## src/rtl/pipelined_nbit_adder.sv

```systemverilog
// rtl/pipelined_nbit_adder.sv - pipelined ripple-carry adder/subtractor with a valid/ready stream
// One SEG-bit carry segment is resolved per register stage; all stages advance together.
module pipelined_nbit_adder #(
  parameter int WIDTH = 16,
  parameter int SEG   = 4
) (
  input  logic             clk,
  input  logic             rst,
  input  logic             in_valid,
  output logic             in_ready,
  input  logic [WIDTH-1:0] a,
  input  logic [WIDTH-1:0] b,
  input  logic             cin,
  input  logic             sub,
  output logic             out_valid,
  input  logic             out_ready,
  output logic [WIDTH-1:0] sum,
  output logic             cout,
  output logic             overflow
);

  localparam int STAGES = WIDTH / SEG;

  logic             adv;
  logic [WIDTH-1:0] b_eff;
  logic             c0;

  // Subtraction is folded into the operands once, so every stage is a plain adder.
  assign adv      = !out_valid || out_ready;
  assign in_ready = adv;
  assign b_eff    = sub ? ~b : b;
  assign c0       = sub ? 1'b1 : cin;

  for (genvar k = 0; k < STAGES; k++) begin : g_stage
    localparam int LO   = k * SEG;
    localparam int PEND = WIDTH - LO;

    logic [PEND-1:0]   in_a;
    logic [PEND-1:0]   in_b;
    logic              in_c;
    logic              in_v;
    logic [SEG:0]      seg_sum;
    logic [LO+SEG-1:0] sum_d;
    logic [LO+SEG-1:0] s_q;
    logic              c_q;
    logic              v_q;

    assign seg_sum = {1'b0, in_a[SEG-1:0]} + {1'b0, in_b[SEG-1:0]} + {{SEG{1'b0}}, in_c};

    if (k == 0) begin : g_head
      assign in_a  = a;
      assign in_b  = b_eff;
      assign in_c  = c0;
      assign in_v  = in_valid;
      assign sum_d = seg_sum[SEG-1:0];
    end else begin : g_body
      assign in_a  = g_stage[k-1].g_pass.a_q;
      assign in_b  = g_stage[k-1].g_pass.b_q;
      assign in_c  = g_stage[k-1].c_q;
      assign in_v  = g_stage[k-1].v_q;
      assign sum_d = {seg_sum[SEG-1:0], g_stage[k-1].s_q};
    end

    always_ff @(posedge clk) begin
      if (rst) begin
        v_q <= 1'b0;
        c_q <= 1'b0;
        s_q <= '0;
      end else if (adv) begin
        v_q <= in_v;
        c_q <= seg_sum[SEG];
        s_q <= sum_d;
      end
    end

    // Operand bits not yet consumed travel with their carry to the next stage.
    if (PEND > SEG) begin : g_pass
      logic [PEND-SEG-1:0] a_q;
      logic [PEND-SEG-1:0] b_q;

      always_ff @(posedge clk) begin
        if (rst) begin
          a_q <= '0;
          b_q <= '0;
        end else if (adv) begin
          a_q <= in_a[PEND-1:SEG];
          b_q <= in_b[PEND-1:SEG];
        end
      end
    end

    if (k == STAGES - 1) begin : g_tail
      logic ov_q;

      // The last segment holds the operand MSBs, so overflow is decided here.
      always_ff @(posedge clk) begin
        if (rst) begin
          ov_q <= 1'b0;
        end else if (adv) begin
          ov_q <= (in_a[SEG-1] == in_b[SEG-1]) && (seg_sum[SEG-1] != in_a[SEG-1]);
        end
      end

      assign out_valid = v_q;
      assign sum       = s_q;
      assign cout      = c_q;
      assign overflow  = ov_q;
    end
  end

endmodule

```

## config.mk

```make
export PLATFORM = asap7
export DESIGN_NAME = pipelined_nbit_adder
export DESIGN_NICKNAME = d
export VERILOG_FILES = /design/src/rtl/pipelined_nbit_adder.sv
export SDC_FILE = /design/constraint.sdc
export NUM_CORES = 1
export LEC_CHECK = 0
export BUFFER_PORTS_ARGS = -buffer_cell BUFx2_ASAP7_75t_R
export CORE_MARGIN = 1
export CORE_UTILIZATION = 40
export CORNER = TC
export CTS_CLUSTER_SIZE = 30
export DETAILED_ROUTE_END_ITERATION = 10
export PLACE_DENSITY_LB_ADDON = 0.05
export SLEW_MARGIN = 20
export SYNTH_ARGS = -nofsm -noshare
export SYNTH_HDL_FRONTEND = slang
export SYNTH_SLANG_ARGS = --single-unit
```

## constraint.sdc

```tcl
# times in ps, capacitances in fF
create_clock -name clk -period 365 [get_ports clk]
set_input_delay 54.75 -clock clk [delete_from_list [all_inputs] [get_ports clk]]
set_output_delay 54.75 -clock clk [all_outputs]
set_load 5 [all_outputs]
```

# [After elaboration in Yosys (flattened, before gate mapping)]
# Cells that the tools add are included.
[word_totals] in_bits=38 regBits=97 out_inout_bits=20
[classes] bitwise=1 n_reduce_logical=3 addsub=8 muxes=2 eq_ne=2
[ops] op="4-bit by 4-bit adder with 5-bit output" n=4
[ops] op="5-bit by 1-bit adder with 5-bit output" n=4
[ops] op="16-bit 2-to-1 mux" n=1
[ops] op="16-bit inverter" n=1
[ops] op="1-bit == test" n=1
[ops] op="1-bit logical AND" n=1
[ops] op="1-bit logical NOT" n=1
[ops] op="1-bit logical OR" n=1
[ops] op="1-bit 2-to-1 mux" n=1
[ops] op="1-bit != test" n=1

# [Longest topological paths before layout]
[logic_depth] ltp_word=4 mapped_depth=9 depth_no_buf=9

# [Worst setup path before layout]
# OpenSTA, ideal clock, no wires.
[synth_path] path_kind="input to register" startpoint="in sub" endpoint="reg g_stage[0].s_q[2]" setup_ps=17.0 arrival_time_ps=323.1 slack_ps=24.8 cell_stages=9 required_time_ps=348.0 cell_sequence="BUFx12f > BUFx3 > XNOR2x2 > FAx1 > FAx1 > XNOR2x2 > XNOR2x2 > AO21x1 > AND2x2"
[synth_between] elab_chain_len=3 elab_cells_between_ends=4 classes_between="add/sub (2); mux (2)"
[synth_rtl] element="from (decl)" line_no="14" source="input logic sub,"
[synth_rtl] element="16-bit 2-to-1 mux" line_no="31" source="assign b_eff = sub ? ~b : b;"
[synth_rtl] element="4-bit by 4-bit adder with 5-bit output" line_no="48" source="assign seg_sum = {1'b0, in_a[SEG-1:0]} + {1'b0, in_b[SEG-1:0]} + {{SEG{1'b0}}, in_c};"
[synth_rtl] element="5-bit by 1-bit adder with 5-bit output (*)" line_no="48"
[synth_rtl] element="to (signal assigned)" line_no="72" source="s_q <= sum_d;"
[synth_rtl] element="to (decl)" line_no="44" source="logic [LO+SEG-1:0] s_q;"
# Every way passes the cells marked *; elsewhere a longest branch is shown, timed or not.
# A chain may end at the register's enable or synchronous reset.

# [Worst setup path in the final report]
[layout_path] startpoint="reg g_stage[3].v_q (netlist: out_valid)" endpoint="out in_ready"
[layout_between] elab_chain_len=2
[layout_rtl] element="from (decl)" line_no="46" source="logic v_q;"
[layout_rtl] element="from (signal assigned)" line_no="70" source="v_q <= in_v;"
[layout_rtl] element="1-bit logical NOT" line_no="29" source="assign adv = !out_valid || out_ready;"
[layout_rtl] element="1-bit logical OR" line_no="29"
[layout_rtl] element="to (decl)" line_no="10" source="output logic in_ready,"
# No other way between the ends.

==> results.md <==
* Post-Synthesis Cells at 458
* Reg2Reg Depth at 9
* RSZ-0062 raised after global routing: false
* Clock transition at the registers of the reported paths at 27 ps
* Initial core utilization at 0.4084
* PD cells at 9640 mW/mm^2
* M4 WL at 72 um
* RePlAce Congestion at 0.5067
* Final setup viols at 0
* CP startpoint kind: register
* Layout area overhead at 10.88%
* Hold-critical path depth at 2
* IO Pins at 58
* WS Path Type: register to output port
* Max layer used: M5
* Outcome: finished, final reports clean
* # H-tree levels at 3
* Mean Syn Cell Area at 0.1387 um^2
* Max_slew headroom at 0.4468
* Max-cap viol count at 0
* TNS Setup at 0 ps
* Max FO, Critical Path at 32
* RR Startpoint: g_stage[0].g_pass.a_q[0]$_SDFFE_PP0P_
* Setup Buffers After CTS at 0
* Tot Pwr at 0.6791 mW
* Worst Path Arrival at 258 ps
* Clock Sinks at 97
* Die X-Extent at 14.60 um
* Sequential area share after synthesis at 0.4452
* Async set-reset flop share out of synthesis at 0
* Ys flop type: DFFHQNx1
* Peak VDD IR at 0.002803 V
* Routed vias at 3,708
* Core Region at 155.6 um^2
* Clock latency on the worst-skew pair at 66 ps
* WL/cell at 1.634 um
* M3 wire length at 393 um
* Total grt overflow at 0
* Number of diodes at 0
* Synth cell types at 25
* Vias per std cell at 6.221
* First-pass GRT wire length at 1.603 mm
* Least-Margin Pin Slew at 177.0 ps
* Crit. End Element: output port
* Drt first pass iters at 4
* Final Cycle Share at 0.8555
* Syn Nets at 507
* Root Buffer: BUFx4
* Hold WC Path Type: primary input to register
* Fmax achieved at 3202 MHz
* FF+latch count, synth at 97
* P_leak at 61.36 nW
* DRT M2 WL at 471 um
* Worst Hold End: out_valid$_SDFFE_PP0P_
* Skew final at 4.616 ps
* RR Endpoint: g_stage[1].s_q[7]$_SDFFE_PP0P_
* Clk buf depth at 2
* Final net count at 549
* Cell area after synthesis at 63.54 um^2
* Internal reg-to-reg setup slack at 71 ps
* Largest net degree at the start of global routing at 92
* WP data required at 310 ps
* Iter 0 DRT Violations at 91
* DIE HEIGHT at 14.60 um
* Cts repair resizes at 0
* Clock period minus worst slack at 312.3 ps
* Drt total wl at 974 um
* Hold path start: rst
* Standard-cell rows at 46
* Detail Route Antenna Nets at 0
* Final Slew Violations at 0
* YS warnings at 1
* Share of layout cells above drive strength 1 at 0.4444
* Post-route DRC at 0
* Die area at 213.2 um^2
* CTS tree: done
* Vias in the first global route at 3,442
* Total GRT Usage at 0.05853
* CTS Hold Bufs at 0
* I/O Buffers at 57
* Dpl hpwl at 662.8 um
* Num CTS Buffers at 9
* Final Hold Violating Endpoints at 0
## report_power, final
group	internal, mW	total [mW]	switching, mW
combinational	0.0637	0.116	0.0522
sequential	0.346	0.360	0.0143
clock	0.0980	0.203	0.105
## through the flow
stage                     utilization  hold WS, ps  worst slack (ps)  instances  cell area, um^2
after floorplan                     -        49.46             24.84        458            63.54
after global placement         0.4400        55.62             43.90        581            68.47
after detailed placement       0.4400        56.44             42.81        581            68.47
after CTS                      0.4528        6.989             50.05        596            70.45
after global routing           0.4528        5.979             39.10        596            70.45
final                          0.4528        8.908             52.73        596            70.45
## per-layer routing
layer	track usage	vias to the layer above
M7	0	-
M6	0	0
M5	0.02611	0
M4	0.02337	35
M3	0.09188	135
M2	0.1496	1990
M1	-	1548
## worst max-delay path by stage
stage | start | end | cells after the start
5_1_grt | out_valid$_SDFFE_PP0P_ | in_ready | 3
3_5_place_dp | sub | g_stage[0].s_q[2]$_SDFFE_PP0P_ | 8
3_3_place_gp | sub | g_stage[0].s_q[2]$_SDFFE_PP0P_ | 8
6_report | out_valid$_SDFFE_PP0P_ | in_ready | 3
2_1_floorplan | sub | g_stage[0].s_q[2]$_SDFFE_PP0P_ | 9
4_1_cts | out_valid$_SDFFE_PP0P_ | in_ready | 3
## Yosys cell counts, types with 3 or more instances
cell / n / area share
AOI21x1: 5 / 0.0092
NOR2x1: 5 / 0.0069
OR2x2: 10 / 0.014
AO21x1: 7 / 0.0096
BUFx2: 19 / 0.022
AND2x2: 8 / 0.011
MAJx2: 8 / 0.017
XNOR2x2: 16 / 0.040
DFFHQNx1: 97 / 0.45
OA21x2: 3 / 0.0048
NAND2x1: 83 / 0.11
BUFx3: 11 / 0.015
FAx1: 11 / 0.035
OA211x2: 90 / 0.17
XOR2x2: 7 / 0.018
INVx1: 66 / 0.045
## flip-flops by register name, indices dropped and copies added (netlist names)
signal	flops
g_stage.g_pass.a_q	24
g_stage.g_pass.b_q	24
g_stage.s_q	24
sum	16
g_stage.c_q	3
g_stage.v_q	3
cout	1
out_valid	1
overflow	1
## cell families after synthesis
group                    after synthesis  share of synthesized area
AO/OA/AOI/OAI                        107                     0.1946
XOR/XNOR                              25                    0.06356
adder cells (fa/ha/maj)               19                    0.05186
buffers and inverters                100                    0.09110
flip-flops                            97                     0.4452
AND/OR/NAND/NOR                      110                     0.1537
## layout by cell type (no fill, tap or decap), drive strengths merged
master | netlist | final
DFFHQN | 97 | 97
OA211 | 90 | 90
NAND2 | 83 | 83
BUF | 33 | 76
INV | 67 | 70
XNOR2 | 18 | 18
FA | 11 | 11
OR2 | 10 | 10
MAJ | 8 | 8
AND2 | 8 | 8
XOR2 | 7 | 7
AO21 | 7 | 7
NOR2 | 5 | 5
AOI21 | 5 | 5
OA21 | 3 | 3
NOR3 | 2 | 2
OA31 | 1 | 1
AO221 | 1 | 1
AND3 | 1 | 1
OR3 | 1 | 1
## final cells by class
| cell class | instances | area [um^2] |
|---|---|---|
| inverter | 67 | 2.974 |
| fill | 796 | 85.15 |
| multi-input combinational | 261 | 29.47 |
| clock buffer | 12 | 1.764 |
| clock inverter | 3 | 0.2187 |
| timing repair buffer | 64 | 5.059 |
| tap | 92 | 2.683 |
| sequential | 97 | 28.29 |
## critical path, stage by stage, from the launching register on
cell	delay, ps
DFFHQNx1	61
NOR2x1	25
INVx3	47
BUFx2	46
Power figures use the tool's default switching activity.
